==> config.mk <==
export PLATFORM = ihp-sg13g2
export DESIGN_NAME = intersection_sequencer
export DESIGN_NICKNAME = d
export VERILOG_FILES = /design/src/rtl/intersection_sequencer.sv
export SDC_FILE = /design/constraint.sdc
export NUM_CORES = 1
export LEC_CHECK = 0
export BUFFER_PORTS_ARGS = -buffer_cell sg13g2_buf_2
export CAP_MARGIN = 20
export CORE_AREA = 25 25 88 91
export CTS_CLUSTER_SIZE = 8
export DETAILED_ROUTE_END_ITERATION = 16
export DIE_AREA = 0 0 113 116
export PLACE_DENSITY = 0.54
export SLEW_MARGIN = 10
export SYNTH_ARGS = -nofsm -noshare
export SYNTH_HDL_FRONTEND = slang
export SYNTH_SLANG_ARGS = --single-unit
==> constraint.sdc <==
create_clock -name clk -period 1.45 [get_ports clk]
set_clock_uncertainty 0.05 [all_clocks]
set_input_delay 0.0725 -clock clk [delete_from_list [all_inputs] [get_ports clk]]
set_output_delay 0.0725 -clock clk [all_outputs]
set_load 0.01 [all_outputs]
==> src/rtl/intersection_sequencer.sv <==
// Two-approach traffic sequencer: NS rests green, EW served on car/ped demand, with ped walk and emergency preemption.
// Latency: phase changes take effect on the clk edge where the internal tick is high; outputs decode state combinationally.
// Backpressure: none; requests are latched or sampled as levels and served when the phase sequence allows.
module intersection_sequencer #(
   parameter int unsigned TICK_DIV  = 6,
   parameter int unsigned GREEN_NS  = 8,
   parameter int unsigned GREEN_EW  = 5,
   parameter int unsigned MIN_GREEN = 3,
   parameter int unsigned YELLOW_T  = 3,
   parameter int unsigned ALLRED_T  = 1,
   parameter int unsigned TW        = 4
) (
   input  logic       clk,
   input  logic       rst,
   input  logic       ped_ns,
   input  logic       ped_ew,
   input  logic       car_ew,
   input  logic       emg,
   output logic [2:0] ns_light,
   output logic [2:0] ew_light,
   output logic       walk_ns,
   output logic       walk_ew,
   output logic [2:0] phase,
   output logic       tick
);

   localparam int unsigned CW = (TICK_DIV > 1) ? $clog2(TICK_DIV) : 1;

   localparam logic [CW-1:0] CNT_LAST     = CW'(TICK_DIV - 1);
   localparam logic [TW-1:0] MIN_GREEN_M1 = TW'(MIN_GREEN - 1);
   localparam logic [TW-1:0] GREEN_NS_M1  = TW'(GREEN_NS - 1);
   localparam logic [TW-1:0] GREEN_EW_M1  = TW'(GREEN_EW - 1);
   localparam logic [TW-1:0] YELLOW_M1    = TW'(YELLOW_T - 1);
   localparam logic [TW-1:0] ALLRED_M1    = TW'(ALLRED_T - 1);
   localparam logic [TW-1:0] TIMER_MAX    = '1;

   localparam logic [2:0] RED = 3'b100;
   localparam logic [2:0] YEL = 3'b010;
   localparam logic [2:0] GRN = 3'b001;

   typedef enum logic [2:0] {
      NS_G  = 3'd0,
      NS_Y  = 3'd1,
      RED_A = 3'd2,
      EW_G  = 3'd3,
      EW_Y  = 3'd4,
      RED_B = 3'd5
   } state_t;

   state_t        state_q, state_d;
   logic [TW-1:0] timer_q, timer_d;
   logic [CW-1:0] cnt_q, cnt_d;
   logic          ped_ns_l_q, ped_ns_l_d;
   logic          ped_ew_l_q, ped_ew_l_d;
   logic          ew_demand;

   assign tick      = (cnt_q == CNT_LAST);
   assign ew_demand = car_ew | ped_ew_l_q;

   // Prescaler: free-running 0..TICK_DIV-1, wrapping on the tick cycle
   always_comb begin
      cnt_d = cnt_q + CW'(1);
      if (tick) begin
         cnt_d = '0;
      end
   end

   // Next-state, phase timer and pedestrian latch update
   always_comb begin
      state_d    = state_q;
      timer_d    = timer_q;
      ped_ns_l_d = ped_ns_l_q;
      ped_ew_l_d = ped_ew_l_q;

      if (tick) begin
         case (state_q)
            NS_G: begin
               if (emg) begin
                  state_d = NS_Y;
               end else if (ped_ew_l_q && (timer_q >= MIN_GREEN_M1)) begin
                  state_d = NS_Y;
               end else if ((timer_q >= GREEN_NS_M1) && ew_demand) begin
                  state_d = NS_Y;
               end
            end
            EW_G: begin
               if (emg) begin
                  state_d = EW_Y;
               end else if (ped_ns_l_q && (timer_q >= MIN_GREEN_M1)) begin
                  state_d = EW_Y;
               end else if (timer_q == GREEN_EW_M1) begin
                  state_d = EW_Y;
               end
            end
            // Yellow always runs to completion, even under preemption
            NS_Y: begin
               if (timer_q == YELLOW_M1) begin
                  state_d = RED_A;
               end
            end
            EW_Y: begin
               if (timer_q == YELLOW_M1) begin
                  state_d = RED_B;
               end
            end
            // Preemption parks the intersection in all-red; the >= test lets
            // it leave on the first tick after emg drops
            RED_A: begin
               if (!emg && (timer_q >= ALLRED_M1)) begin
                  state_d = EW_G;
               end
            end
            RED_B: begin
               if (!emg && (timer_q >= ALLRED_M1)) begin
                  state_d = NS_G;
               end
            end
            default: state_d = RED_B;
         endcase

         if (state_d != state_q) begin
            timer_d = '0;
         end else if (timer_q != TIMER_MAX) begin
            timer_d = timer_q + TW'(1);
         end

         // Entering a green serves the walk request for that direction
         if ((state_d == NS_G) && (state_q != NS_G)) begin
            ped_ns_l_d = 1'b0;
         end
         if ((state_d == EW_G) && (state_q != EW_G)) begin
            ped_ew_l_d = 1'b0;
         end
      end

      // A request arriving on the serving tick stays pending
      if (ped_ns) begin
         ped_ns_l_d = 1'b1;
      end
      if (ped_ew) begin
         ped_ew_l_d = 1'b1;
      end
   end

   // All state flops, asynchronously reset to the all-red RED_B rest point
   always_ff @(posedge clk or posedge rst) begin
      if (rst) begin
         state_q    <= RED_B;
         timer_q    <= '0;
         cnt_q      <= '0;
         ped_ns_l_q <= 1'b0;
         ped_ew_l_q <= 1'b0;
      end else begin
         state_q    <= state_d;
         timer_q    <= timer_d;
         cnt_q      <= cnt_d;
         ped_ns_l_q <= ped_ns_l_d;
         ped_ew_l_q <= ped_ew_l_d;
      end
   end

   // Signal head and walk decode; any unlisted code shows all red
   always_comb begin
      ns_light = RED;
      ew_light = RED;
      walk_ns  = 1'b0;
      walk_ew  = 1'b0;
      case (state_q)
         NS_G: begin
            ns_light = GRN;
            walk_ns  = 1'b1;
         end
         NS_Y: ns_light = YEL;
         EW_G: begin
            ew_light = GRN;
            walk_ew  = 1'b1;
         end
         EW_Y: ew_light = YEL;
         default: begin
            ns_light = RED;
            ew_light = RED;
         end
      endcase
   end

   assign phase = state_q;

endmodule

== Word-level counts from Yosys, hierarchy flattened ==
Cells that the tools add are included.
Operators by class
  $add $sub $neg: 2
  magnitude comparators: 2
  equality and inequality tests: 12
  multiplexer cells: 25
  bitwise gates (word level): 1
  reductions and logical operators: 16
Operator list (number)
  2-to-1 mux 3 bit: 12
  one-hot mux 3 bit (6 select lines): 1
  one-hot mux 3 bit (2 select lines): 2
  nonzero test 2 bit: 5
  equality test 3 x 2 -> 1 bit (second input constant): 3
  equality test 3 bit (second input constant): 3
  2-to-1 mux 1 bit: 8
  2-to-1 mux 4 bit: 2
  zero test 3 bit: 2
  AND reduction 2 bit: 3
  logical AND 1 bit: 5
  adder 4 x 1 -> 4 bit (second input constant): 1
  equality test 4 x 2 -> 1 bit (second input constant): 1
  equality test 4 x 3 -> 1 bit (second input constant): 1
  greater-or-equal comparator 4 x 2 -> 1 bit (second input constant): 1
  greater-or-equal comparator 4 x 3 -> 1 bit (second input constant): 1
  inequality test 4 bit (second input constant): 1
  adder 3 x 1 -> 3 bit (second input constant): 1
  equality test 3 x 1 -> 1 bit (second input constant): 1
  inequality test 3 x 2 -> 1 bit (second input constant): 1
  inequality test 3 bit: 1
  nonzero test 3 bit: 1
  OR 1 bit: 1
Word-level totals
  flip-flop bits (word level): 12
  output and inout bits: 12
  word-level logic and storage cells: 63

== Longest topological paths before layout ==
Gate-level depths: netlist of the first run.
  word-level depth: 12
  mapped depth: 7
  mapped depth without buffers: 7

== Least setup slack after synthesis of the first run ==
OpenSTA, ideal clock, no wires.
  path type: register to register
  start: register state_q[1] (netlist: phase[1])
  end: register timer_q[1]
  setup time: 0.127 ns
  arrival time: 0.896 ns
  slack: 0.377 ns
  cell stages (with the launch flop): 7
  clock period less this slack: 1.073 ns
  cells stage by stage: dfrbpq_1 nand2b_2 nor3_1 a221oi_1 nand2b_1 a21oi_2 nor3_2
On the way
  longest elaborated chain between the ends: 8
RTL lines
  from (decl): line 50  | state_t state_q, state_d;
  from (signal assigned): line 154  | state_q <= state_d;
  2-to-1 mux 3 bit, on equally long branches: line 91, 82
  2-to-1 mux 3 bit, on equally long branches: line 89, 80
  2-to-1 mux 3 bit, on equally long branches: line 87, 78
  one-hot mux 3 bit (6 select lines): line 76  | case (state_q)
  2-to-1 mux 3 bit: line 75  | if (tick) begin
  inequality test 3 bit (*): line 121  | if (state_d != state_q) begin
  nonzero test 2 bit (no source line)
  AND reduction 2 bit (no source line)
  to (signal assigned): line 155  | timer_q <= timer_d;
  to (decl): line 51  | logic [TW-1:0] timer_q, timer_d;
Mark *: on every way between the ends. The rest lies on a longest branch, timed or not. The select of a mux whose other input is x is not followed.
A chain may end at the register's enable or synchronous reset.

== Worst setup path after layout of the first run ==
  start: register timer_q[1]
  end: register timer_q[2]
On the way
  longest elaborated chain between the ends: 10
RTL lines
  greater-or-equal comparator 4 x 3 -> 1 bit: line 82  | end else if ((timer_q >= GREEN_NS_M1) && ew_demand) begin
  logical AND 1 bit: line 82
  2-to-1 mux 3 bit: line 82
  2-to-1 mux 3 bit: line 80  | end else if (ped_ew_l_q && (timer_q >= MIN_GREEN_M1)) begin
  2-to-1 mux 3 bit: line 78  | if (emg) begin
  one-hot mux 3 bit (6 select lines): line 76
  2-to-1 mux 3 bit: line 75
  inequality test 3 bit: line 121
  nonzero test 2 bit (no source line)
  AND reduction 2 bit (no source line)
Several ways; a longest one is shown, not always the timed one. The select of a mux whose other input is x is not followed.

==> metrics.md, run 1 <==
| Metric | Value |
|---|---|
| Status | `finished clean` |
| Layout Nets | `128` |
| CP startpoint kind | `flop` |
| CTS Buf Count | `3` |
| Largest net degree at the start of global routing | `9` |
| Routed wl Metal4 | `73 um` |
| Gr usage total | `3.186%` |
| Worst skew pair latency | `0.17 ns` |
| Synth Flop Type | `dfrbpq_1` |
| Synth cell types | `26` |
| FF+latch area | `587.9 sq um` |
| Slowest cell on crit path | `dfrbpq_1` |
| Syn Area/Cell | `14.16 sq um` |
| Drt first pass iters | `4` |
| FF+latch count, synth | `12` |
| Multi-input logic area | `669.5 sq um` |
| Gpl congestion | `0.4838` |
| Post-Syn Nets | `103` |
| Initial antenna violation count | `0` |
| Number of DRC markers in iteration 0 | `95` |
| Worst-path cell chain | `nor2b_2 > a21oi_1 > nor4_1 > nor2_2 > a21oi_2 > nor2_1` |
| Sink Count | `12` |
| H-Tree Level Count | `1` |
| Setup CP Type | `reg2reg` |
| Final period util | `80.79%` |
| Die height | `116 um` |
| Vias in the first global route | `723` |
| Routed wire length | `2797 um` |
| Row count | `17` |
| Post-Synthesis Cells | `97` |
| Post-DP HPWL | `2242 um` |
| Maximum vdd drop | `0.003649 V` |
| Synth top area share | `42.80%` |
| Wl on Metal2 | `1552 um` |
| Minimum clock period | `1.171 ns` |
| Global-route wire length before repair | `4557 um` |
| Core box area | `4010 sq um` |
| Total grt overflow | `0` |
| Worst Tran Pin Value | `0.2546 ns` |
| Worst Hold Margin | `0.1445 ns` |
| Yosys warning total | `1` |
| Top Metal Used | `Metal4` |
| Initial Utilization | `34.25%` |
| Top post-synthesis cells by area | `dfrbpq_1, nor2_1, o21ai_1` |
| Area growth syn-to-layout | `14.93%` |
| Post-route ant nets | `0` |
| Finished Cell Area | `1579 sq um` |
| Top Ports | `18` |
| Root Buffer | `buf_2` |
| Setup_tns | `0 ns` |
| Worst Path Arrival | `1.18 ns` |
| Endpoints failing setup | `0` |
| Lkg Pwr | `156.4 nW` |
| CP max FO | `8` |
| Hold Path Class | `in2reg` |
| Finished Core Util | `39.37%` |
| Tap cells | `0` |
| Die area | `13,110 sq um` |
| Max-fanout violation count | `0` |
| Max-Cap Viols | `0` |
| Critical Path RT | `1.46 ns` |
| CTS tree | `done` |
| Yosys top cell by area | `dfrbpq_1` |
| Vias | `716` |
| Antenna diodes | `0` |
| Fmax | `853.6 MHz` |
| Max incr delay on CP | `0.27 ns` |
| RSZ-0062 raised after global routing | `false` |
| Post-synthesis sequential area ratio | `42.80%` |
| Layout cell share with drive strength beyond 1 | `25.00%` |
| Final Max Tran Viols | `0` |
| Power Dens Cells | `729.9 nW/um^2` |
| Relative slew slack | `89.85%` |
| Die width | `113 um` |
| Wire per inst | `23.31 um` |
| CTS clk-pin slew, worst paths | `0.07 ns` |
| Via density per instance | `5.967` |
| Filler Cell Count | `269` |
| Final Hold Viols | `0` |
| Metal3 Wirelength | `1172 um` |
| Area after DPL | `1519 sq um` |
| Mapped cell area | `1374 sq um` |
| Maximum clock path buffer count | `2` |
| Setup crit end kind | `flop` |
| DRC | `0` |
| Port Buf Inserts | `17` |
==> final timing paths <==
check,startpoint,end,slack [ns],cells past startpoint
setup / recovery,timer_q[1],timer_q[2],0.28,6
hold / removal,emg,ped_ew_l_q,0.14,3
setup reg to reg,timer_q[1],timer_q[2],0.28,6
hold reg to reg,cnt_q[0],cnt_q[0],0.26,1
max in group asynchronous,rst,timer_q[2],0.87,3
min in group asynchronous,rst,cnt_q[0],0.21,2
==> cell type report <==
| cell class | instances | share of cell area [%] |
|---|---|---|
| Clock buffer | 3 | 1.724 |
| Inverter | 11 | 4.483 |
| Multi-Input combinational cell | 70 | 42.41 |
| Timing Repair Buffer | 24 | 14.14 |
| Sequential cell | 12 | 37.24 |
==> layer usage <==
metal / global-route usage (%) / up-vias
Metal1: - / 384
Metal2: 8.509 / 324
Metal3: 4.619 / 8
Metal4: 0 / 0
Metal5: 0 / -
==> cell usage in the layout, fill, tap and decap left out, types with 5 or more instances in the layout <==
cell      Yosys  layout
o21ai_1      10      10
buf_2         0      20
dfrbpq_1     12      12
nor2_1       15      15
a21oi_1       8       8
buf_1         3       5
inv_1         9       9
==> flip-flops by register name, summed over array words and instances (netlist names) <==
register,count
ped_ew_l_q,1
timer_q,4
ped_ns_l_q,1
phase,3
cnt_q,3
==> stage by stage <==
step / total power [mW] / setup WS [ns] / instances
6_report: 1.152 / 0.2785 / 120
5_1_grt: 1.247 / 0.1417 / 120
4_1_cts: 1.157 / 0.2853 / 119
3_5_place_dp: 1.048 / 0.2988 / 115
3_3_place_gp: 1.051 / 0.2950 / 115
2_1_floorplan: 0.8951 / 0.3774 / 97
==> cells by family (layout without fill, tap and decap cells) <==
family                 count (synthesis)  count (layout)  synth area share, %
AOI/OAI and AO/OA                     24              24                17.83
buffers and inverters                 15              38                8.454
DFF                                   12              12                42.80
and+or+nand+nor                       46              46                30.91
==> synth_stat cells, drive strengths merged (2+ instances only) <==
master,count
nor2,17
dfrbpq,12
inv,11
o21ai,10
a21oi,9
nand2,5
nand2b,5
nor3,5
buf,4
nor4,4
a21o,3
nand3,3
a221oi,2
or2,2
==> timing repair <==
action,in CTS,in global routing
resized for setup,0,0
setup endpoints to repair,0,0
endpoints found under the hold margin,1,1
setup buffers,0,0
hold buffers,1,1
==> report_power, final <==
part / switching, mW / total (mW) / internal (mW)
Combinational: 0.261 / 0.451 / 0.190
Clock: 0.0691 / 0.111 / 0.0416
Sequential: 0.0635 / 0.590 / 0.527
==> worst max-delay path, delay by kind of cell (launching register included) <==
kind               cells  cell delay, ns
AOI/OAI and AO/OA      2            0.24
DFF                    1            0.27
and+or+nand+nor        4            0.51
No activity file was read; power rests on OpenSTA's default activity.
==> run 2, diff against run 1 <==
- PLACE_DENSITY: 0.54 -> 0.57
- clock period: 1.45 -> 1 ns (I/O delays scaled with it)
==> metrics.md, run 2 (synthesis results as in run 1) <==
| Metric | Value |
|---|---|
| Status | `complete, but fails checks` |
| Worst-path cell chain | `buf_1 > nor4_1 > buf_2 > nor4_2 > nor2_2 > nand3_1 > o21ai_1` |
| CTS clk-pin slew, worst paths | `0.09 ns` |
| Maximum clock path buffer count | `2` |
| Final Max Tran Viols | `0` |
| Setup_tns | `-0.3510 ns` |
| Die area | `13,110 sq um` |
| Endpoints failing setup | `5` |
| Relative slew slack | `92.56%` |
| Final period util | `108.6%` |
| Row count | `17` |
| Max-Cap Viols | `0` |
| Metal3 Wirelength | `1249 um` |
| Logic pwr share | `49.6%` |
| Vias in the first global route | `844` |
| Switching share of total power | `34.62%` |
| Drt first pass iters | `4` |
| CTS Buf Count | `3` |
| Initial antenna violation count | `0` |
| Area growth syn-to-layout | `41.88%` |
| Initial Utilization | `34.25%` |
| Lkg Pwr | `139.4 nW` |
| Layout cell share with drive strength beyond 1 | `34.42%` |
| Via density per instance | `5.584` |
| Core box area | `4010 sq um` |
| CTS tree | `done` |
| Setup CP Type | `reg2reg` |
| Maximum vdd drop | `0.004575 V` |
| Antenna diodes | `0` |
| Wire per inst | `22.40 um` |
| Routed wire length | `3450 um` |
| Int Pwr | `1.335 mW` |
| Fmax | `920.5 MHz` |
| Post-DP HPWL | `2563 um` |
| Top Ports | `18` |
| Max incr delay on CP | `0.22 ns` |
| Minimum clock period | `1.086 ns` |
| Worst Path Arrival | `1.08 ns` |
| Number of DRC markers in iteration 0 | `93` |
| Most frequent cells in the layout | `buf_1, buf_2, nor2_1, o21ai_1, inv_1` |
| Largest Register | `timer_q` |
| Commonest non-fill, non-tap cell in the layout | `buf_1` |
| Final WS setup | `-0.08638 ns` |
| Setup crit end kind | `flop` |
| Post-route ant nets | `0` |
| H-Tree Level Count | `1` |
| Slowest cell on crit path | `dfrbpq_2` |
| Total grt overflow | `0` |
| Global-route wire length before repair | `5284 um` |
| Die width | `113 um` |
| Worst Tran Pin Value | `0.1865 ns` |
| Gr usage total | `3.609%` |
| Wl on Metal2 | `2008 um` |
| Tap cells | `0` |
| Number of flip-flops in the largest register | `4` |
| Sequential fraction of design power | `41.5%` |
| Vias | `860` |
| Port Buf Inserts | `17` |
| Worst skew pair latency | `0.18 ns` |
| P_sw | `0.7070 mW` |
| Max-fanout violation count | `0` |
| CP max FO | `6` |
| Largest net degree at the start of global routing | `8` |
| Root Buffer | `buf_2` |
| DRC | `0` |
| Dpl ws | `-0.07161 ns` |
| Failing checks | `negative setup slack` |
| Routed wl Metal4 | `189 um` |
| Layout Nets | `161` |
| RSZ-0062 raised after global routing | `true` |
| Final Hold Viols | `0` |
| Clock share of power | `8.9%` |
| Sink Count | `12` |
| CP startpoint kind | `flop` |
| Gpl congestion | `0.5090` |
| Power Dens Cells | `1048 nW/um^2` |
| Hold Path Class | `in2async` |
| Die height | `116 um` |
| Critical Path RT | `0.99 ns` |
run 2: changes by cell type in the layout (fill, tap and decap cells not counted), sizes merged:
cell,delta
buf,+34
run 2: through the flow:
stage	total power, mW	instance area [sq um]	util [%]	hold slack, ns	cells
after floorplan	1.329	1403	-	0.09327	97
after global placement	1.659	1702	42.44	0.1631	135
after detailed placement	1.668	1702	42.44	0.1692	135
after CTS	1.950	1849	46.11	0.1568	146
after global routing	2.191	1949	48.60	0.1593	154
final	2.042	1949	48.60	0.1608	154
run 2: critical path: cells and delay by family (launching register included):
kind	cells	cell delay (ns)
AO/OA/AOI/OAI	1	0.05
buffers and inverters	2	0.22
flip-flops	1	0.22
AND/OR/NAND/NOR	4	0.40
run 2: area by class of cell:
cell class                 instances  area (sq um)
timing repair buffer              57         506.2
sequential                        12         596.9
clock buffer                       4         34.47
multi-input combinational         70         740.3
fill                             243          2061
inverter                          11         70.76
run 2: timing repair:
item                                    in CTS  in global routing
gates resized for setup                      9                  9
hold buffers                                 2                  0
hold endpoints to repair                     2                  0
cloned                                       0                  0
endpoints found under the setup margin       9                 15
pin swaps                                    5                  8
setup buffers                                5                  9
run 2: metal layers:
| layer | track usage (%) | up-vias | share of wire, % |
|---|---|---|---|
| Metal2 | 10.13 | 382 | 58 |
| Metal4 | 0 | 2 | 5.5 |
| Metal1 | - | 452 | - |
| Metal5 | 0 | - | 0.058 |
| Metal3 | 4.843 | 24 | 36 |
run 2: power by group through the flow:
stage / Sequential (mW) / Clock, mW / Combinational (mW)
2_1_floorplan: 0.848 / 0 / 0.481
3_3_place_gp: 0.846 / 0 / 0.813
3_5_place_dp: 0.847 / 0 / 0.820
4_1_cts: 0.840 / 0.190 / 0.920
5_1_grt: 0.860 / 0.206 / 1.12
6_report: 0.847 / 0.182 / 1.01
run 2: path summary, 6_finish.rpt:
| path | end | depth (start not counted) | from | slack [ns] |
|---|---|---|---|---|
| max in group asynchronous | timer_q[0] | 3 | rst | 0.55 |
| max | timer_q[0] | 7 | timer_q[1] | -0.09 |
| min in group clk | phase[1] | 5 | emg | 0.23 |
| min reg2reg | cnt_q[0] | 1 | cnt_q[0] | 0.25 |
| max reg2reg | timer_q[0] | 7 | timer_q[1] | -0.09 |
| min | phase[1] | 2 | rst | 0.16 |
==> run 3, diff against run 2 <==
- PLACE_DENSITY: 0.57 -> 0.54
- clock period: 1 -> 1.3 ns (I/O delays scaled with it)
==> metrics.md, run 3 (synthesis results as in run 1) <==
| Metric | Value |
|---|---|
| Vias | `708` |
| Layout Nets | `128` |
| Die width | `113 um` |
| Sink Count | `12` |
| Gpl congestion | `0.4793` |
| Root Buffer | `buf_2` |
| Lkg Pwr | `159.3 nW` |
| Hold Path End | `ped_ew_l_q` |
| Number of DRC markers in iteration 0 | `95` |
| H-Tree Level Count | `1` |
| CTS Buf Count | `3` |
| Total power | `1.277 mW` |
| Core box area | `4010 sq um` |
| Initial Utilization | `34.25%` |
| CP startpoint kind | `flop` |
| Number of flip-flops in the largest register | `4` |
| Initial antenna violation count | `0` |
| Routed wire length | `2620 um` |
| Worst reg2reg startpoint | `timer_q[3]` |
| CTS clk-pin slew, worst paths | `0.07 ns` |
| Tap cells | `0` |
| Slowest cell on crit path | `dfrbpq_1` |
| Worst Tran Pin Value | `0.2189 ns` |
| Row count | `17` |
| Wire per inst | `21.83 um` |
| Critical Path RT | `1.30 ns` |
| Vias in the first global route | `686` |
| Metal3 Wirelength | `1077 um` |
| Via density per instance | `5.900` |
| P_sw | `0.4289 mW` |
| CTS tree | `done` |
| Final period util | `88.46%` |
| Hold Path Class | `in2reg` |
| RSZ-0062 raised after global routing | `false` |
| Commonest non-fill, non-tap cell in the layout | `buf_2` |
| Worst-path cell chain | `nor2_2 > a21oi_1 > a221oi_1 > nor2_2 > a21oi_2 > nor3_2` |
| Status | `finished clean` |
| Largest net degree at the start of global routing | `9` |
| Maximum clock path buffer count | `2` |
| Clock share of power | `9.4%` |
| Layout cell share with drive strength beyond 1 | `25.83%` |
| CP dominant cell by count | `nor2_2` |
| Maximum vdd drop | `0.002887 V` |
| Die height | `116 um` |
| RR Endpoint | `timer_q[1]` |
| Hold depth | `3` |
| Setup CP Type | `reg2reg` |
| Routed wl Metal4 | `127 um` |
| Antenna diodes | `0` |
| Filler Cell Count | `257` |
| Total grt overflow | `0` |
| DRC | `0` |
| Relative slew slack | `91.27%` |
| Gr usage total | `2.896%` |
| Switching share of total power | `33.58%` |
| Minimum clock period | `1.150 ns` |
| Max-Cap Viols | `0` |
| Logic pwr share | `38.2%` |
| Final Max Tran Viols | `0` |
| Die area | `13,110 sq um` |
| Largest Register | `timer_q` |
| R2R setup slack | `0.15 ns` |
| Finished Core Util | `39.41%` |
| Port Buf Inserts | `17` |
| Setup crit end kind | `flop` |
| Drt first pass iters | `4` |
| Worst skew pair latency | `0.17 ns` |
| Reg2reg path depth | `6` |
| CP max FO | `8` |
| Critical Path Source | `timer_q[3]` |
| Fmax | `869.6 MHz` |
| Worst Path Arrival | `1.15 ns` |
| Max incr delay on CP | `0.28 ns` |
| Final Hold Viols | `0` |
| Top Ports | `18` |
| Hold Crit Start | `emg` |
| Endpoints failing setup | `0` |
| Setup_tns | `0 ns` |
| Post-route ant nets | `0` |
| Int Pwr | `0.8480 mW` |
| Max-fanout violation count | `0` |
| Post-DP HPWL | `2135 um` |
| Global-route wire length before repair | `4132 um` |
| Area growth syn-to-layout | `15.06%` |
| Most frequent cells in the layout | `buf_2, nor2_1, dfrbpq_1` |
| Sequential fraction of design power | `52.3%` |
| Wl on Metal2 | `1416 um` |
| Power Dens Cells | `808.1 nW/um^2` |
-- run 3: cell count changes in the layout (fill, tap and decap cells not counted), sizes merged --
cell | before | now
buf | 59 | 25
-- run 3: worst max path at each step --
| stage | end | slack (ns) | cells past startpoint |
|---|---|---|---|
| 4_1_cts | timer_q[2] | 0.12 | 6 |
| 3_3_place_gp | timer_q[2] | 0.12 | 6 |
| 3_5_place_dp | timer_q[2] | 0.14 | 6 |
| 6_report | timer_q[1] | 0.15 | 6 |
| 2_1_floorplan | timer_q[1] | 0.23 | 6 |
| 5_1_grt | timer_q[1] | 0.02 | 6 |
-- run 3: repair_timing --
item	4_1_cts	5_1_grt
setup buffers	0	0
hold buffers	2	0
endpoints found under the hold margin	2	0
endpoints found under the setup margin	0	3
gates resized for setup	0	1
-- run 3: area by class of cell --
type / instances / area (sq um) / share of cell area, %
Timing Repair Buffer: 24 / 223.2 / 14.12
Clock buffer: 3 / 27.22 / 1.722
Sequential cell: 12 / 589.7 / 37.31
Multi-Input combinational cell: 70 / 669.5 / 42.37
Inverter: 11 / 70.76 / 4.478
-- run 3: per-layer routing --
| layer | track usage, % | vias up | part of all wire (%) |
|---|---|---|---|
| Metal3 | 4.451 | 17 | 41 |
| Metal2 | 7.419 | 307 | 54 |
| Metal5 | 0 | - | 0 |
| Metal1 | - | 384 | - |
| Metal4 | 0 | 0 | 4.8 |
-- run 3: metrics by stage --
step	worst slack, ns	hold WS, ns	instance area (sq um)	std cells
after floorplan	0.2274	0.1083	1374	97
after global placement	0.1170	0.1766	1519	115
after detailed placement	0.1392	0.1783	1519	115
after CTS	0.1221	0.1197	1579	120
after global routing	0.02372	0.1327	1580	120
final	0.1501	0.1332	1580	120
-- run 3: power groups by stage --
| stage | Sequential (mW) | Clock [mW] | Combinational, mW |
|---|---|---|---|
| after floorplan | 0.646 | 0 | 0.353 |
| after global placement | 0.678 | 0 | 0.503 |
| after detailed placement | 0.674 | 0 | 0.493 |
| after CTS | 0.666 | 0.128 | 0.498 |
| after global routing | 0.682 | 0.142 | 0.547 |
| final | 0.668 | 0.120 | 0.488 |
-- run 3: critical path: cells and delay by family (launching register included) --
kind	cells	cell delay [ns]
DFF	1	0.28
and+or+nand+nor	3	0.27
AOI/OAI and AO/OA	3	0.43
